===== config.mk =====
export PLATFORM = ihp-sg13g2
export DESIGN_NAME = alu_arbiter
export DESIGN_NICKNAME = d
export VERILOG_FILES = /design/src/rtl/alu_arbiter.sv
export SDC_FILE = /design/constraint.sdc
export NUM_CORES = 1
export LEC_CHECK = 0
export BUFFER_PORTS_ARGS = -buffer_cell sg13g2_buf_4
export CAP_MARGIN = 20
export CORE_MARGIN = 18
export CORE_UTILIZATION = 40
export CTS_BUF_LIST = sg13g2_buf_4
export CTS_CLUSTER_DIAMETER = 120
export DETAILED_ROUTE_END_ITERATION = 16
export HOLD_SLACK_MARGIN = 0.1
export PLACE_DENSITY = 0.8
export SYNTH_ARGS = -nofsm -noshare
export SYNTH_HDL_FRONTEND = slang
export SYNTH_SLANG_ARGS = --single-unit

===== constraint.sdc =====
create_clock -name clk -period 0.9 [get_ports clk]
set_input_delay 0.045 -clock clk [delete_from_list [all_inputs] [get_ports clk]]
set_output_delay 0.045 -clock clk [all_outputs]
set_load 0.01 [all_outputs]

===== src/rtl/alu_arbiter.sv =====
// alu_arbiter: shares one external combinational ALU between two requesters.
// Grants at most one request per cycle (round-robin by default), muxes the
// granted operands onto the ALU and captures the result into a per-port
// response register held until the requester drains it.
// Optional build macro: ALU_ARB_FIXED_PRI_EN selects fixed priority (port 0
// wins contention) instead of round-robin.

module alu_arbiter #(
    parameter int unsigned WIDTH = 32
) (
    input  logic             clk,
    input  logic             reset,

    input  logic             r0_valid,
    output logic             r0_ready,
    input  logic [WIDTH-1:0] r0_a,
    input  logic [WIDTH-1:0] r0_b,
    input  logic [3:0]       r0_f,
    output logic             r0_rsp_valid,
    input  logic             r0_rsp_ready,
    output logic [WIDTH-1:0] r0_rsp_y,
    output logic             r0_rsp_zero,

    input  logic             r1_valid,
    output logic             r1_ready,
    input  logic [WIDTH-1:0] r1_a,
    input  logic [WIDTH-1:0] r1_b,
    input  logic [3:0]       r1_f,
    output logic             r1_rsp_valid,
    input  logic             r1_rsp_ready,
    output logic [WIDTH-1:0] r1_rsp_y,
    output logic             r1_rsp_zero,

    output logic [WIDTH-1:0] alu_a,
    output logic [WIDTH-1:0] alu_b,
    output logic [3:0]       alu_f,
    input  logic [WIDTH-1:0] alu_y,
    input  logic             alu_zero
);

    localparam int unsigned FW = 4;

    logic             elig0;
    logic             elig1;
    logic             gnt0;
    logic             gnt1;

    logic             rsp0_valid_q, rsp0_valid_d;
    logic [WIDTH-1:0] rsp0_y_q,     rsp0_y_d;
    logic             rsp0_zero_q,  rsp0_zero_d;
    logic             rsp1_valid_q, rsp1_valid_d;
    logic [WIDTH-1:0] rsp1_y_q,     rsp1_y_d;
    logic             rsp1_zero_q,  rsp1_zero_d;

`ifndef ALU_ARB_FIXED_PRI_EN
    // Index of the port granted most recently; the other port wins contention.
    logic             last_q, last_d;
`endif

    // A port holding an undrained response cannot accept a new one.
    assign elig0 = r0_valid && (!rsp0_valid_q || r0_rsp_ready);
    assign elig1 = r1_valid && (!rsp1_valid_q || r1_rsp_ready);

    // Grant selection; suppressed while reset is asserted so no handshake is lost.
    always_comb begin
        gnt0 = 1'b0;
        gnt1 = 1'b0;
        if (!reset) begin
            if (elig0 && elig1) begin
`ifdef ALU_ARB_FIXED_PRI_EN
                gnt0 = 1'b1;
`else
                gnt0 = last_q;
                gnt1 = !last_q;
`endif
            end else begin
                gnt0 = elig0;
                gnt1 = elig1;
            end
        end
    end

    assign r0_ready = gnt0;
    assign r1_ready = gnt1;

    // ALU operand mux; drives zeros when nothing is granted.
    always_comb begin
        alu_a = '0;
        alu_b = '0;
        alu_f = FW'(0);
        if (gnt0) begin
            alu_a = r0_a;
            alu_b = r0_b;
            alu_f = r0_f;
        end else if (gnt1) begin
            alu_a = r1_a;
            alu_b = r1_b;
            alu_f = r1_f;
        end
    end

    // Response capture/drain and pointer next-state.
    always_comb begin
        rsp0_valid_d = rsp0_valid_q;
        rsp0_y_d     = rsp0_y_q;
        rsp0_zero_d  = rsp0_zero_q;
        rsp1_valid_d = rsp1_valid_q;
        rsp1_y_d     = rsp1_y_q;
        rsp1_zero_d  = rsp1_zero_q;
`ifndef ALU_ARB_FIXED_PRI_EN
        last_d       = last_q;
`endif
        if (gnt0) begin
            rsp0_valid_d = 1'b1;
            rsp0_y_d     = alu_y;
            rsp0_zero_d  = alu_zero;
        end else if (rsp0_valid_q && r0_rsp_ready) begin
            rsp0_valid_d = 1'b0;
        end
        if (gnt1) begin
            rsp1_valid_d = 1'b1;
            rsp1_y_d     = alu_y;
            rsp1_zero_d  = alu_zero;
        end else if (rsp1_valid_q && r1_rsp_ready) begin
            rsp1_valid_d = 1'b0;
        end
`ifndef ALU_ARB_FIXED_PRI_EN
        if (gnt0) begin
            last_d = 1'b0;
        end else if (gnt1) begin
            last_d = 1'b1;
        end
`endif
    end

    // State registers with synchronous reset.
    always_ff @(posedge clk) begin
        if (reset) begin
            rsp0_valid_q <= 1'b0;
            rsp0_y_q     <= '0;
            rsp0_zero_q  <= 1'b0;
            rsp1_valid_q <= 1'b0;
            rsp1_y_q     <= '0;
            rsp1_zero_q  <= 1'b0;
`ifndef ALU_ARB_FIXED_PRI_EN
            last_q       <= 1'b1;
`endif
        end else begin
            rsp0_valid_q <= rsp0_valid_d;
            rsp0_y_q     <= rsp0_y_d;
            rsp0_zero_q  <= rsp0_zero_d;
            rsp1_valid_q <= rsp1_valid_d;
            rsp1_y_q     <= rsp1_y_d;
            rsp1_zero_q  <= rsp1_zero_d;
`ifndef ALU_ARB_FIXED_PRI_EN
            last_q       <= last_d;
`endif
        end
    end

    assign r0_rsp_valid = rsp0_valid_q;
    assign r0_rsp_y     = rsp0_y_q;
    assign r0_rsp_zero  = rsp0_zero_q;
    assign r1_rsp_valid = rsp1_valid_q;
    assign r1_rsp_y     = rsp1_y_q;
    assign r1_rsp_zero  = rsp1_zero_q;

endmodule


===== ihp-sg13g2_excerpts/config.mk =====
# Some lines of ihp-sg13g2/config.mk
# The design's config.mk overrides what is set with ?=.
export DONT_USE_CELLS += \
sg13g2_lgcp_1 \
sg13g2_sighold \
sg13g2_slgcp_1 \
sg13g2_dfrbp_2
export IO_PLACER_V ?= Metal2
export IO_PLACER_H ?= Metal3
export CORE_MARGIN ?= 17.5
export PLACE_DENSITY ?= 0.65
export MIN_ROUTING_LAYER    ?= Metal2
export MAX_ROUTING_LAYER    ?= Metal5

===== ihp-sg13g2_excerpts/tech.lef =====
# Some lines of ihp-sg13g2/lef/sg13g2_tech.lef
LAYER Metal1
  TYPE ROUTING ;
  DIRECTION HORIZONTAL ;
  PITCH 0.42 ;
  WIDTH 0.16 ;
END Metal1
LAYER Metal2
  TYPE ROUTING ;
  DIRECTION VERTICAL ;
  PITCH 0.48 ;
  WIDTH 0.20 ;
END Metal2
LAYER Metal3
  TYPE ROUTING ;
  DIRECTION HORIZONTAL ;
  PITCH 0.42 ;
  WIDTH 0.20 ;
END Metal3
LAYER Metal4
  TYPE ROUTING ;
  DIRECTION VERTICAL ;
  PITCH 0.48 ;
  WIDTH 0.20 ;
END Metal4
LAYER Metal5
  TYPE ROUTING ;
  DIRECTION HORIZONTAL ;
  PITCH 0.42 ;
  WIDTH 0.20 ;
END Metal5
# Some lines of ihp-sg13g2/lef/sg13g2_stdcell.lef
SITE CoreSite
  CLASS CORE ;
  SIZE 0.48 BY 3.78 ;
END CoreSite

===== ihp-sg13g2_excerpts/setRC.tcl =====
# Some lines of ihp-sg13g2/setRC.tcl
# kohm/um and pF/um, for estimates until the routed wires are extracted.
set_layer_rc -layer Metal2 -resistance 2.53519E-03 -capacitance 1.69121E-04
set_layer_rc -layer Metal3 -resistance 1.54329E-03 -capacitance 1.82832E-04
set_layer_rc -layer Metal4 -resistance 6.31424E-04 -capacitance 1.66454E-04
set_layer_rc -layer Metal5 -resistance 6.84051E-04 -capacitance 8.57431E-05
set_wire_rc -signal -resistance 2.07259E-03 -capacitance 1.73072E-04
set_wire_rc -clock -resistance 2.48603E-03 -capacitance 1.44812E-04

===== ihp-sg13g2_excerpts/cells.lib =====
/* Excerpt of the cell library that the flow read, with its values unchanged. It holds, for a
   selection of cell families, the type with the most instances after synthesis (run 1). Some cells
   of the worst setup path after synthesis (run 1) are included. Some of that path's arcs have their
   delay table, with only the index points near the path's slews and loads. Of an arc's conditions,
   only those that set its delay on the path are kept. The other tables are samples, cut to their
   first index points. Other cells, attributes and tables are omitted. */
/* ihp-sg13g2/lib/sg13g2_stdcell_typ_1p20V_25C.lib */
library (sg13g2_stdcell_typ_1p20V_25C) {
  delay_model : table_lookup;
  capacitive_load_unit (1,pf);
  leakage_power_unit : "1pW";
  time_unit : "1ns";
  voltage_unit : "1V";
  input_threshold_pct_fall : 50;
  input_threshold_pct_rise : 50;
  nom_temperature : 25;
  nom_voltage : 1.2;
  output_threshold_pct_fall : 50;
  output_threshold_pct_rise : 50;
  slew_lower_threshold_pct_fall : 20;
  slew_lower_threshold_pct_rise : 20;
  slew_upper_threshold_pct_fall : 80;
  slew_upper_threshold_pct_rise : 80;
  operating_conditions (sg13g2_stdcell_typ_1p20V_25C) {
    process : 1;
    temperature : 25;
    voltage : 1.2;
  }
  power_lut_template (POWER_7x7ds1) {
    variable_1 : input_transition_time;
    variable_2 : total_output_net_capacitance;
  }
  lu_table_template (TIMING_DELAY_7x7ds1) {
    variable_1 : input_net_transition;
    variable_2 : total_output_net_capacitance;
  }
  power_lut_template (passive_POWER_7x1ds1) {
    variable_1 : input_transition_time;
  }
  cell (sg13g2_a21oi_1) {
    area : 9.072;
    pin (Y) {
      direction : "output";
      function : "!((A1*A2)+B1)";
      max_capacitance : 0.3;
      timing () {
        related_pin : "A1";
        timing_sense : negative_unate;
        timing_type : combinational;
        cell_rise (TIMING_DELAY_7x7ds1) {
          index_1 ("0.0186, 0.0966, 0.174");
          index_2 ("0.001, 0.0234");
          values ( \
            "0.0469102, 0.178703", \
            "0.0726478, 0.211162", \
            "0.0867366, 0.238452" \
          );
        }
      }
    }
    pin (A1) {
      direction : "input";
      capacitance : 0.00301392;
    }
    pin (A2) {
      direction : "input";
      capacitance : 0.00304949;
    }
    pin (B1) {
      direction : "input";
      capacitance : 0.00287829;
    }
  }
  cell (sg13g2_a221oi_1) {
    area : 14.5152;
    pin (Y) {
      direction : "output";
      function : "!((A1*A2)+(B1*B2)+C1)";
      max_capacitance : 0.3;
      timing () {
        related_pin : "B1";
        timing_sense : negative_unate;
        timing_type : combinational;
        when : "(A1 * !A2 * B2 * !C1)";
        cell_rise (TIMING_DELAY_7x7ds1) {
          index_1 ("0.0186, 0.0966, 0.174");
          index_2 ("0.001, 0.0234");
          values ( \
            "0.0954356, 0.296232", \
            "0.122105, 0.32595", \
            "0.141586, 0.351917" \
          );
        }
      }
    }
    pin (A1) {
      direction : "input";
      capacitance : 0.00296655;
    }
    pin (A2) {
      direction : "input";
      capacitance : 0.00300247;
    }
    pin (B1) {
      direction : "input";
      capacitance : 0.00292453;
    }
    pin (B2) {
      direction : "input";
      capacitance : 0.00302059;
    }
    pin (C1) {
      direction : "input";
      capacitance : 0.0028559;
    }
  }
  cell (sg13g2_a22oi_1) {
    area : 10.8486;
    cell_leakage_power : 138.865;
    pin (Y) {
      direction : "output";
      function : "!((A1*A2)+(B1*B2))";
      max_capacitance : 0.3;
      internal_power () {
        related_pin : "B2";
        rise_power (POWER_7x7ds1) {
          index_1 ("0.0186, 0.0966");
          index_2 ("0.001, 0.0234");
          values ( \
            "0.00281697, 0.00308297", \
            "0.0025287, 0.00283682" \
          );
        }
      }
    }
    pin (A1) {
      direction : "input";
      capacitance : 0.00310361;
    }
    pin (A2) {
      direction : "input";
      capacitance : 0.00309569;
    }
    pin (B1) {
      direction : "input";
      capacitance : 0.00303787;
    }
    pin (B2) {
      direction : "input";
      capacitance : 0.00301539;
    }
  }
  cell (sg13g2_buf_2) {
    area : 9.072;
    pin (X) {
      direction : "output";
      function : "A";
      max_capacitance : 0.6;
      timing () {
        related_pin : "A";
        timing_sense : positive_unate;
        timing_type : combinational;
        cell_rise (TIMING_DELAY_7x7ds1) {
          index_1 ("0.0186, 0.0966, 0.174");
          index_2 ("0.001, 0.0468");
          values ( \
            "0.0560683, 0.126202", \
            "0.0935084, 0.164723", \
            "0.117733, 0.190429" \
          );
        }
      }
    }
    pin (A) {
      direction : "input";
      capacitance : 0.00261926;
    }
  }
  cell (sg13g2_buf_8) {
    area : 23.5872;
    pin (X) {
      direction : "output";
      function : "A";
      max_capacitance : 2.4;
      timing () {
        related_pin : "A";
        timing_sense : positive_unate;
        timing_type : combinational;
        cell_rise (TIMING_DELAY_7x7ds1) {
          index_1 ("0.0186, 0.0966");
          index_2 ("0.001, 0.1872");
          values ( \
            "0.0558704, 0.128711", \
            "0.0936785, 0.167695" \
          );
        }
      }
    }
    pin (A) {
      direction : "input";
      capacitance : 0.00856578;
    }
  }
  cell (sg13g2_dfrbpq_1) {
    area : 48.9888;
    cell_leakage_power : 510.516;
    pin (Q) {
      direction : "output";
      function : "IQ";
      max_capacitance : 0.3;
      timing () {
        related_pin : "CLK";
        timing_sense : non_unate;
        timing_type : rising_edge;
        cell_rise (TIMING_DELAY_7x7ds1) {
          index_1 ("0.0186, 0.0966");
          index_2 ("0.001, 0.0234");
          values ( \
            "0.156312, 0.221556", \
            "0.193883, 0.259702" \
          );
        }
      }
    }
    pin (CLK) {
      direction : "input";
      capacitance : 0.00276968;
      internal_power () {
        rise_power (passive_POWER_7x1ds1) {
          index_1 ("0.0186, 0.0966, 0.174");
          values ( \
            "0.0110468, 0.0106605, 0.0106869" \
          );
        }
      }
    }
    pin (D) {
      direction : "input";
      capacitance : 0.00141962;
    }
    pin (RESET_B) {
      direction : "input";
      capacitance : 0.00508666;
    }
    ff (IQ,IQN) {
      clear : "RESET_B'";
      clocked_on : "CLK";
      next_state : "D";
    }
  }
  cell (sg13g2_nand2_1) {
    area : 7.2576;
    pin (Y) {
      direction : "output";
      function : "!(A*B)";
      max_capacitance : 0.3;
      timing () {
        related_pin : "B";
        timing_sense : negative_unate;
        timing_type : combinational;
        cell_fall (TIMING_DELAY_7x7ds1) {
          index_1 ("0.0186, 0.0966");
          index_2 ("0.001, 0.0234");
          values ( \
            "0.0350609, 0.128175", \
            "0.0596944, 0.16506" \
          );
        }
      }
    }
    pin (A) {
      direction : "input";
      capacitance : 0.00288593;
    }
    pin (B) {
      direction : "input";
      capacitance : 0.00297812;
    }
  }
  cell (sg13g2_nand2b_1) {
    area : 9.072;
    cell_leakage_power : 128.618;
    pin (Y) {
      direction : "output";
      function : "!(!A_N*B)";
      max_capacitance : 0.3;
      timing () {
        related_pin : "B";
        timing_sense : negative_unate;
        timing_type : combinational;
        cell_fall (TIMING_DELAY_7x7ds1) {
          index_1 ("0.0186, 0.0966");
          index_2 ("0.001, 0.0234, 0.039");
          values ( \
            "0.0378554, 0.132506, 0.196462", \
            "0.0611691, 0.167966, 0.232847" \
          );
        }
      }
    }
    pin (A_N) {
      direction : "input";
      capacitance : 0.00224218;
    }
    pin (B) {
      direction : "input";
      capacitance : 0.00302537;
    }
  }
  cell (sg13g2_nor2_1) {
    area : 7.2576;
    cell_leakage_power : 82.9235;
    pin (Y) {
      direction : "output";
      function : "!(A+B)";
      max_capacitance : 0.3;
    }
    pin (A) {
      direction : "input";
      capacitance : 0.00304068;
    }
    pin (B) {
      direction : "input";
      capacitance : 0.00291906;
    }
  }
}

[Use of the excerpt's cells after synthesis (run 1)]
Instances and area
  dfrbpq_1: count 69, area of all instances 3380.2 µm²
  nor2_1: count 69, area of all instances 500.8 µm²
  a22oi_1: count 68, area of all instances 737.7 µm²
  a21oi_1: count 68, area of all instances 616.9 µm²
  nand2b_1: count 68, area of all instances 616.9 µm²
  nand2_1: count 68, area of all instances 493.5 µm²
  buf_2: count 18, area of all instances 163.3 µm²
  buf_8: count 12, area of all instances 283.0 µm²
  a221oi_1: count 2, area of all instances 29.0 µm²
  other types (6): count 27, area of all instances 203.2 µm²
  total: count 469, area of all instances 7024.6 µm²

[Cell delays on the worst setup path before layout (run 1)]
Ideal clock, no wire load.
Start of the path
  path kind: reg2reg
  clock arrival at the launching flip-flop: 0.0000 ns
Arcs
  dfrbpq_1: pins CLK->Q, edge in and out rise->rise, input slew 0.0000 ns, fanout 3, output load 0.0161 pF, cell delay 0.1912 ns
  nand2b_1: pins B->Y, edge in and out rise->fall, input slew 0.0750 ns, fanout 3, output load 0.0088 pF, cell delay 0.0908 ns
  a221oi_1: pins B1->Y, edge in and out fall->rise, input slew 0.0691 ns, fanout 1, output load 0.0027 pF, cell delay 0.1277 ns
  buf_2: pins A->X, edge in and out rise->rise, input slew 0.1036 ns, fanout 9, output load 0.0300 pF, cell delay 0.1409 ns
  buf_8: pins A->X, edge in and out rise->rise, input slew 0.0732 ns, fanout 10, output load 0.0549 pF, cell delay 0.1037 ns
  buf_8: pins A->X, edge in and out rise->rise, input slew 0.0425 ns, fanout 10, output load 0.0314 pF, cell delay 0.0794 ns
  nand2_1: pins B->Y, edge in and out rise->fall, input slew 0.0301 ns, fanout 1, output load 0.0030 pF, cell delay 0.0473 ns
  a21oi_1: pins A1->Y, edge in and out fall->rise, input slew 0.0308 ns, fanout 1, output load 0.0014 pF, cell delay 0.0534 ns
End of the path
  data arrival time: 0.8344 ns
  required time: 0.7738 ns
  setup slack: -0.0606 ns

==> results.toml, run 1 <==
[status]
outcome = "finished, violations left"
violations = "fanout limit, setup timing"

[sta]
slew_headroom_pct = 92.1
skew_ps = 13.8
fmax_ghz = 0.659
setup_viol = 137
setup_ws_ps = -616
fin_crit_sh_pct = 168
tightest_slew_ps = 197
drv_fanout = 1
slew_viol_final = 0
hold_slack_ps = 122
rsz0062_at_grt = "yes"
period_needed_ps = 1520
hold_violations = 0

[clock_tree]
cts_buffer_depth = 2
cts_tree = "done"
clock-root-buffer = "buf_4"
clk_pin_slew_worst_paths_ps = 40
clock_sinks = 69
cts_buffers = 17
clk_latency_ps = 290
htree_num_levels = 4

[logic_synthesis]
synth_area_leaders = "dfrbpq_1, a22oi_1, a21oi_1, nand2b_1, nor2_1"
synth_common_cells = "dfrbpq_1, nor2_1"
yosysWarnings = 1
synth.largest_area_cell = "dfrbpq_1"
syn_area_um2 = 7030
synthXorXnorAreaFrac_pct = 0
yosys.area_share.simple_pct = 23.3
yosys.area.top_type_share_pct = 48.1
synth_mux_area_share_pct = 0
yosysUniqueCellTypes = 15
synth-seq-area-share_pct = 48.1
synth-seq-cells = 69
synth_comb_area_leader = "simple AND/OR/NAND/NOR gates"
avgSynthCellArea_um2 = 15.0
netlist_instances = 469
synth_compound_area_share_pct = 20.1
ys.flop_type = "dfrbpq_1"

[setup_path]
crit_family = "buffers and inverters"
worstSetupPathType = "register to output port"
cp_cell_sequence = "nand2b_1 -> a221oi_1 -> buf_2 -> buf_8 -> buf_8 -> a22oi_1 -> nor2_1 -> buf_4"
worst-path-max-fanout = 8
timing.critical_path.buf_inv = 4
cp_common_cell = "buf_8"
max_stage_delay_ps = 220
start_kind = "register"
cp.arrival_ps = 1470
slowest_stage = "a221oi_1"
critPathRequiredTime_ps = 850
worstSetupEndpointType = "output port"

[floorplanning]
die_w_um = 169
die-area_um2 = 28400
taps = 0
io_pins = 313
die_h_um = 169
core_area_um2 = 17000
initial_core_util_pct = 41.4
placementRows = 34

[placed_design]
place_congestion = 0.579
pre_cts_ws_ps = -286
placed_area_um2 = 12600
dp_cells = 897
port_buffers = 312
hpwl_um = 22400

[routing]
via_count = 5573
drc = 0
ant_nets = 0
via_per_inst = 5.56
routedWlPerCell_um = 31.2
routed_wl_um = 31300
drt_iter0_markers = 315
drt_first_pass_iters = 5

[grt]
antenna_found_initial = 0
grt.total_usage_pct = 13.4
grt_pass1_wl_um = 41900
overflow = 0
grt_max_degree = 17
grt_pass1_vias = 5237

[layout]
post-route-util_pct = 88.5
fin_nets = 1165
drive_gt1_share_pct = 49.5
fin_area_um2 = 15000
diodes = 0
area_growth_pct = 114
final_cell_count_no_fill = 1003

[job]
max_cap_viol_count = 0

[power_and_ir_drop]
peakVddDrop_mv = 10.1
power_density_nw_per_um2 = 576
leakagePower_nw = 331

[min_path]
hold_path_class = "input port to register"
## power breakdown
| group | switching, mW | total, mW | internal [mW] |
|---|---|---|---|
| Combinational | 1.01 | 2.62 | 1.61 |
| Clock | 0.838 | 1.58 | 0.739 |
| Sequential | 0.0779 | 4.44 | 4.36 |
## state kept, by name (all words and copies together), names as in the netlist
name and flops:
last_q 1, r0_rsp_valid 1, r0_rsp_y 32, r0_rsp_zero 1, r1_rsp_valid 1, r1_rsp_y 32, r1_rsp_zero 1
## path summary, 6_finish.rpt
kind                                           startpoint  slack, ps                         to  depth (start not counted)
worst max-delay path            r0_rsp_valid$_SDFFE_PP0P_       -620                  alu_a[11]                          8
worst min-delay path                         r0_rsp_ready        120  r0_rsp_valid$_SDFFE_PP0P_                          4
worst min register to register  r1_rsp_y[16]$_SDFFE_PP0P_        310  r1_rsp_y[16]$_SDFFE_PP0P_                          2
worst max register to register  r0_rsp_valid$_SDFFE_PP0P_       -610  r1_rsp_y[31]$_SDFFE_PP0P_                         12
## logic make-up (layout without fill, tap and decap cells)
group	after synthesis	count (layout)
AND/OR/NAND/NOR	208	208
AO/OA/AOI/OAI	140	140
flip-flops	69	69
buffers and inverters	51	517
other	1	69
## routing by layer
layer / wire (um) / global-route usage, % / vias up
Metal1: - / - / 2646
Metal2: 17500 / 37.4 / 2676
Metal3: 12200 / 18.2 / 251
Metal4: 1680 / 0.499 / 0
Metal5: 0 / 0 / -
## layout make-up
cell class                      count  area, um^2
Clock buffer                       17         247
Inverter                            5        39.9
Sequential cell                    69        3390
Clock inverter                     15        81.6
Timing Repair Buffer              480        7370
Multi-Input combinational cell    348        3390
Tie cell                           69         501
Fill cell                         474        1950
## cell usage in the layout, fill, tap and decap left out
| cell | synthesis | final |
|---|---|---|
| dlygate4sd3_1 | 0 | 36 |
| buf_16 | 0 | 11 |
| a221oi_1 | 2 | 2 |
| buf_2 | 18 | 28 |
| nor2_1 | 69 | 41 |
| nand2_1 | 68 | 42 |
| buf_4 | 0 | 317 |
| inv_8 | 0 | 1 |
| a21oi_1 | 68 | 46 |
| nand2b_2 | 0 | 3 |
| a21o_1 | 2 | 2 |
| nor2b_1 | 2 | 1 |
| and2_1 | 1 | 1 |
| nand2b_1 | 68 | 65 |
| nand2_2 | 0 | 26 |
| inv_1 | 5 | 19 |
| buf_1 | 16 | 49 |
| buf_8 | 12 | 56 |
| nor2b_2 | 0 | 1 |
| tiehi | 1 | 69 |
| dfrbpq_2 | 0 | 3 |
| a22oi_1 | 68 | 68 |
| dfrbpq_1 | 69 | 66 |
| nor2_2 | 0 | 28 |
| a21oi_2 | 0 | 22 |
## worst reg2reg max path: cells and delay by family (launching register included)
kind	cells	stage delay, ps
buffers and inverters	8	720
DFF	1	200
AOI/OAI and AO/OA	2	320
and+or+nand+nor	2	150
## through the flow
step           TNS [ps]  power [mW]
3_3_place_gp     -23180        6.36
5_1_grt          -72280        8.93
6_report         -62000        8.64
3_5_place_dp     -29140        6.42
2_1_floorplan     -3820        5.23
4_1_cts          -45870        8.35
## timing repair
item / CTS / global route
hold buffers: 36 / 0
setup endpoints to repair: 137 / 137
gates cloned: 0 / 0
setup buffers: 17 / 28
pin swaps: 63 / 38
endpoints found under the hold margin: 69 / 0
gates resized for setup: 85 / 105
Power figures use the tool's default switching activity.
==> inputs of run 2 (changes only) <==
--- a/config.mk
+++ b/config.mk
@@ -7,7 +7,7 @@
 export LEC_CHECK = 0
 export BUFFER_PORTS_ARGS = -buffer_cell sg13g2_buf_4
 export CAP_MARGIN = 20
-export CORE_MARGIN = 18
+export CORE_MARGIN = 35
 export CORE_UTILIZATION = 40
 export CTS_BUF_LIST = sg13g2_buf_4
 export CTS_CLUSTER_DIAMETER = 120
==> run 2 against run 1 <==
Net effect: the flow still finishes with violations (fanout limit, setup timing); maximum frequency is 5.4% lower; setup slack worse by 86 ps; worst hold slack better by 20 ps; wire length is 37% higher; register-to-register slack better by 120 ps; largest cell class unchanged; highest routed layer is now Metal5.
==> results.toml, run 2 (synthesis results as in run 1) <==
[clock_tree]
cts_buffers = 17
hold_buffers = 35
clk_latency_ps = 290
htree_num_levels = 4
clk_pin_slew_worst_paths_ps = 40
clock-root-buffer = "buf_4"
clock_sinks = 69
cts_buffer_depth = 2
cts_tree = "done"

[floorplanning]
io_pins = 313
die_w_um = 203
taps = 0
initial_core_util_pct = 41.3
core_area_um2 = 17000
die_h_um = 203
placementRows = 34
die-area_um2 = 41000

[grt]
use_metal4_pct = 0.460
grt_max_degree = 17
gr-usage-metal3_pct = 18.3
grt.busiest_layer = "Metal2"
grt_pass1_wl_um = 49900
grt.total_usage_pct = 11.2
antenna_found_initial = 0
use_metal2_pct = 27.2
overflow = 0
grt_pass1_vias = 5434

[min_path]
hp-start = "reset"
hold_path_class = "input port to register"
holdPathEnd = "r0_rsp_valid$_SDFFE_PP0P_"
holdPathStages = 4

[placed_design]
place_congestion = 0.716
pre_cts_ws_ps = -245
dp_cells = 891
hpwl_um = 28700
port_buffers = 312
placed_area_um2 = 12600

[sta]
setup_viol = 137
fmax_ghz = 0.624
drv_fanout = 1
skew_ps = 9.39
tightest_slew_ps = 282
period_needed_ps = 1600
fin_crit_sh_pct = 178
setup_ws_ps = -702
rsz0062_at_grt = "yes"
fin_tns_setup_ps = -65860
slew_headroom_pct = 88.7
slew_viol_final = 0
hold_violations = 0

[setup_path]
start_kind = "register"
worstSetupEndpointType = "output port"
critPathRequiredTime_ps = 850
worst-path-max-fanout = 4
r2r_cells = 11
slowest_stage = "dfrbpq_2"
timing.critical_path.buf_inv = 5
r2r_slack_ps = -490
regToRegEndpoint = "r0_rsp_y[9]$_SDFFE_PP0P_"
cp_cell_sequence = "nand2b_1 -> a221oi_1 -> buf_2 -> buf_8 -> buf_8 -> buf_2 -> a22oi_1 -> nor2_1 -> buf_4"
r2r-start = "r1_rsp_valid$_SDFFE_PP0P_"
worstSetupPathType = "register to output port"
crit_family = "buffers and inverters"
cp.arrival_ps = 1560
max_stage_delay_ps = 200

[power_and_ir_drop]
peakVddDrop_mv = 13.6
leakagePower_nw = 323
power_density_nw_per_um2 = 574
power_mw = 9.13

[routing]
via_count = 6101
ant_nets = 0
drt_first_pass_iters = 5
via_per_inst = 6.20
routed_wl_um = 42900
routedWlPerCell_um = 43.6
routed-wl-metal4_um = 3360
drc = 0
drt_iter0_markers = 599
wl_metal2_um = 20800
wl_metal3_um = 18400

[job]
max_cap_viol_count = 0

[layout]
fin_area_um2 = 15900
layout_commonest_cell = "buf_4"
diodes = 0
final_cell_count_no_fill = 984
fill_cells = 355
area_growth_pct = 126
drive_gt1_share_pct = 55.0
final_cell_mix = "buf_4, tiehi, a22oi_1"
fin_nets = 1146

[status]
outcome = "finished, violations left"
violations = "fanout limit, setup timing"
-- run 2: timing repair --
action,in CTS,in global routing
gates resized for setup,176,94
pin swaps,118,46
setup buffers,29,16
hold endpoints to repair,69,1
setup endpoints to repair,137,139
-- run 2: how the worst max path moves through the flow --
stage,startpoint,to,slack [ps],depth (start not counted)
finish,r0_rsp_valid$_SDFFE_PP0P_,alu_b[17],-700,9
global route,r0_rsp_valid$_SDFFE_PP0P_,alu_b[17],-830,9
CTS,last_q$_SDFFE_PP1P_,alu_b[4],-490,8
detailed placement,r1_rsp_valid$_SDFFE_PP0P_,r0_rsp_y[11]$_SDFFE_PP0P_,-240,7
global placement,r1_rsp_valid$_SDFFE_PP0P_,r0_rsp_y[21]$_SDFFE_PP0P_,-170,7
floorplan,r0_rsp_valid$_SDFFE_PP0P_,r1_rsp_y[0]$_SDFFE_PP0P_,-50,7
-- run 2: final cells by class --
type	instances	area (um^2)	share of cell area, %
inverters	5	39.9	0.251
clock inverters	15	81.6	0.514
clock buffers	17	247	1.55
multi-input cells	348	3610	22.7
repair buffers	461	8030	50.5
tie cells	69	501	3.15
flip-flops and latches	69	3390	21.3
-- run 2: layer usage --
metal	part of all wire (%)	vias to the layer above
Metal1	-	2605
Metal2	48	3028
Metal3	43	444
Metal4	7.8	24
Metal5	0.73	-
-- run 2: power breakdown --
group,internal [mW],switching [mW]
clock network,0.740,0.872
logic,1.86,1.21
registers,4.36,0.0860
total,6.96,2.17
-- run 2: worst reg2reg max path: stages, from the launching register on --
cell,delay (ps)
dfrbpq_2,190
nand2b_1,100
a221oi_1,230
buf_2,160
buf_8,100
buf_8,70
buf_8,60
buf_8,70
buf_16,70
buf_16,70
nand2_2,50
a21oi_1,80
-- run 2: metrics by stage --
| stage | utilization, % | hold WS (ps) |
|---|---|---|
| finish | 93.4 | 142 |
| global route | 93.4 | 128 |
| CTS | 89.4 | 85.5 |
| detailed placement | 74.2 | 224 |
| global placement | 74.2 | 220 |
| floorplan | - | 151 |
==> inputs of run 3 (changes only) <==
--- a/config.mk
+++ b/config.mk
@@ -7,13 +7,15 @@
 export LEC_CHECK = 0
 export BUFFER_PORTS_ARGS = -buffer_cell sg13g2_buf_4
 export CAP_MARGIN = 20
+export CELL_PAD_IN_SITES_DETAIL_PLACEMENT = 0
+export CELL_PAD_IN_SITES_GLOBAL_PLACEMENT = 1
 export CORE_MARGIN = 35
-export CORE_UTILIZATION = 40
+export CORE_UTILIZATION = 34
 export CTS_BUF_LIST = sg13g2_buf_4
 export CTS_CLUSTER_DIAMETER = 120
 export DETAILED_ROUTE_END_ITERATION = 16
 export HOLD_SLACK_MARGIN = 0.1
-export PLACE_DENSITY = 0.8
+export PLACE_DENSITY_LB_ADDON = 0.1
 export SYNTH_ARGS = -nofsm -noshare
 export SYNTH_HDL_FRONTEND = slang
 export SYNTH_SLANG_ARGS = --single-unit
==> constraint.sdc (replaced) <==
create_clock -name clk -period 2 [get_ports clk]
set_input_delay 0.1 -clock clk [delete_from_list [all_inputs] [get_ports clk]]
set_output_delay 0.1 -clock clk [all_outputs]
set_load 0.01 [all_outputs]
==> run 3 against run 2 <==
Net effect: the flow finishes with violations (fanout limit); first-iteration DRC count down 60%; sequential share of layout area up 4.8 points; combinational power fell by 72%; cell count down 4.6%; critical endpoint is now alu_a[10]; highest routed layer is now Metal4.
==> results.toml, run 3 (synthesis results as in run 1) <==
[floorplanning]
die-area_um2 = 45700
taps = 0
placementRows = 37
io_pins = 313
die_w_um = 214
initial_core_util_pct = 35.0
die_h_um = 214
core_area_um2 = 20100

[layout]
final_cell_mix = "buf_4, nor2_1, dfrbpq_1, tiehi"
diodes = 0
seq_area_um2 = 3380
fin_nets = 1105
fin_area_um2 = 12900
fill_cells = 1075
area_growth_pct = 84.0
post-route-util_pct = 64.4
multi_input_area_um2 = 3050
layout_commonest_cell = "buf_4"
drive_gt1_share_pct = 35.6

[sta]
slew_headroom_pct = 92.3
period_needed_ps = 1860
drv_fanout = 1
tightest_slew_ps = 192
skew_ps = 4.43
fmax_ghz = 0.537
setup_ws_ps = 139
hold_violations = 0
rsz0062_at_grt = "no"
fin_crit_sh_pct = 93.1
hold_slack_ps = 172
setup_viol = 0
fin_tns_setup_ps = 0
slew_viol_final = 0

[grt]
grt_max_degree = 17
antenna_found_initial = 0
grt_pass1_vias = 4980
grt_pass1_wl_um = 42700
grt.total_usage_pct = 8.85
overflow = 0

[routing]
via_per_inst = 5.13
routedWlPerCell_um = 33.3
drc = 0
routed_wl_um = 31200
drt_first_pass_iters = 4
via_count = 4815
ant_nets = 0
drt_iter0_markers = 242

[setup_path]
r2r_cells = 7
regToRegEndpoint = "r1_rsp_zero$_SDFFE_PP0P_"
worstSetupEndpointType = "output port"
start_kind = "input port"
r2r_slack_ps = 420
critPathRequiredTime_ps = 1900
worstSetupPathType = "input port to output port"
worst-path-max-fanout = 8
setup.worst_path.end = "alu_a[10]"
cp.arrival_ps = 1760
critPathLaunch = "r0_rsp_ready"
r2r-start = "r0_rsp_valid$_SDFFE_PP0P_"

[power_and_ir_drop]
p_sw_share_pct = 20.8
p_clk_share_pct = 19.0
peakVddDrop_mv = 4.28
combPwrFrac_pct = 24.2
power_density_nw_per_um2 = 271
power.switching_mw = 0.729
p_int_mw = 2.78
leakagePower_nw = 555
seqPwrFrac_pct = 56.8

[status]
outcome = "finished, violations left"
violations = "fanout limit"

[clock_tree]
cts_buffers = 17
clock-root-buffer = "buf_4"
post_cts.repair.setup_buffers = 0
cts_tree = "done"
cts_buffer_depth = 2
clk_latency_ps = 280
clk_pin_slew_worst_paths_ps = 40
htree_num_levels = 4
clock_sinks = 69

[job]
max_cap_viol_count = 0

[placed_design]
port_buffers = 312
placed_area_um2 = 12000
pre_cts_ws_ps = 468
hpwl_um = 27800
place_congestion = 0.668

[min_path]
hold_path_class = "input port to register"
## run 3: cell count changes in the layout (fill, tap and decap cells not counted), sizes merged
cell / previous run / this run
buf: 443 / 399
dlygate4sd3: 35 / 38
inv: 20 / 16
## run 3: layout make-up
type	count	share of cell area (%)
inverter	5	0.210
clock inverter	11	0.463
clock buffer	17	1.91
multi-input combinational	348	23.6
tie	69	3.87
sequential	69	26.1
timing repair buffer	420	43.8
## run 3: critical path: stages
cell	delay, ps
dlygate4sd3_1	370
buf_4	80
nand2b_1	120
a221oi_1	210
buf_2	190
buf_1	190
buf_1	200
a22oi_1	100
nor2_1	80
buf_4	110
## run 3: through the flow
stage          std cells  total power, mW
2_1_floorplan        537             2.35
3_3_place_gp         873             2.81
3_5_place_dp         873             2.82
4_1_cts              939             3.54
5_1_grt              939             3.67
6_report             939             3.51
## run 3: layer usage
metal	routed length (um)	vias up	GRT usage, %
Metal1	-	2506	-
Metal3	12900	89	13.2
Metal4	593	0	0.229
Metal2	17700	2220	23.0
Metal5	0	-	0
## run 3: worst min path at each step
| stage | startpoint | to | slack [ps] | cells past startpoint |
|---|---|---|---|---|
| 3_5_place_dp | reset | r1_rsp_zero$_SDFFE_PP0P_ | 270 | 2 |
| 4_1_cts | r0_valid | last_q$_SDFFE_PP1P_ | 160 | 4 |
| 2_1_floorplan | alu_y[0] | r0_rsp_y[0]$_SDFFE_PP0P_ | 210 | 2 |
| 6_report | r0_valid | last_q$_SDFFE_PP1P_ | 170 | 4 |
| 3_3_place_gp | reset | r1_rsp_zero$_SDFFE_PP0P_ | 270 | 2 |
| 5_1_grt | r0_valid | last_q$_SDFFE_PP1P_ | 160 | 4 |
## run 3: timing repair
item	in CTS	in global routing
endpoints found under the hold margin	69	0
endpoints found under the setup margin	0	15
hold buffers	38	0
gates resized for setup	0	1
## run 3: power by group through the flow
stage                     Clock (mW)  Combinational, mW  Sequential, mW
after floorplan                    0              0.322            2.03
after global placement             0              0.791            2.01
after detailed placement           0              0.804            2.02
after CTS                      0.693              0.856            1.99
after global routing           0.754              0.918            2.00
final                          0.668              0.848            1.99
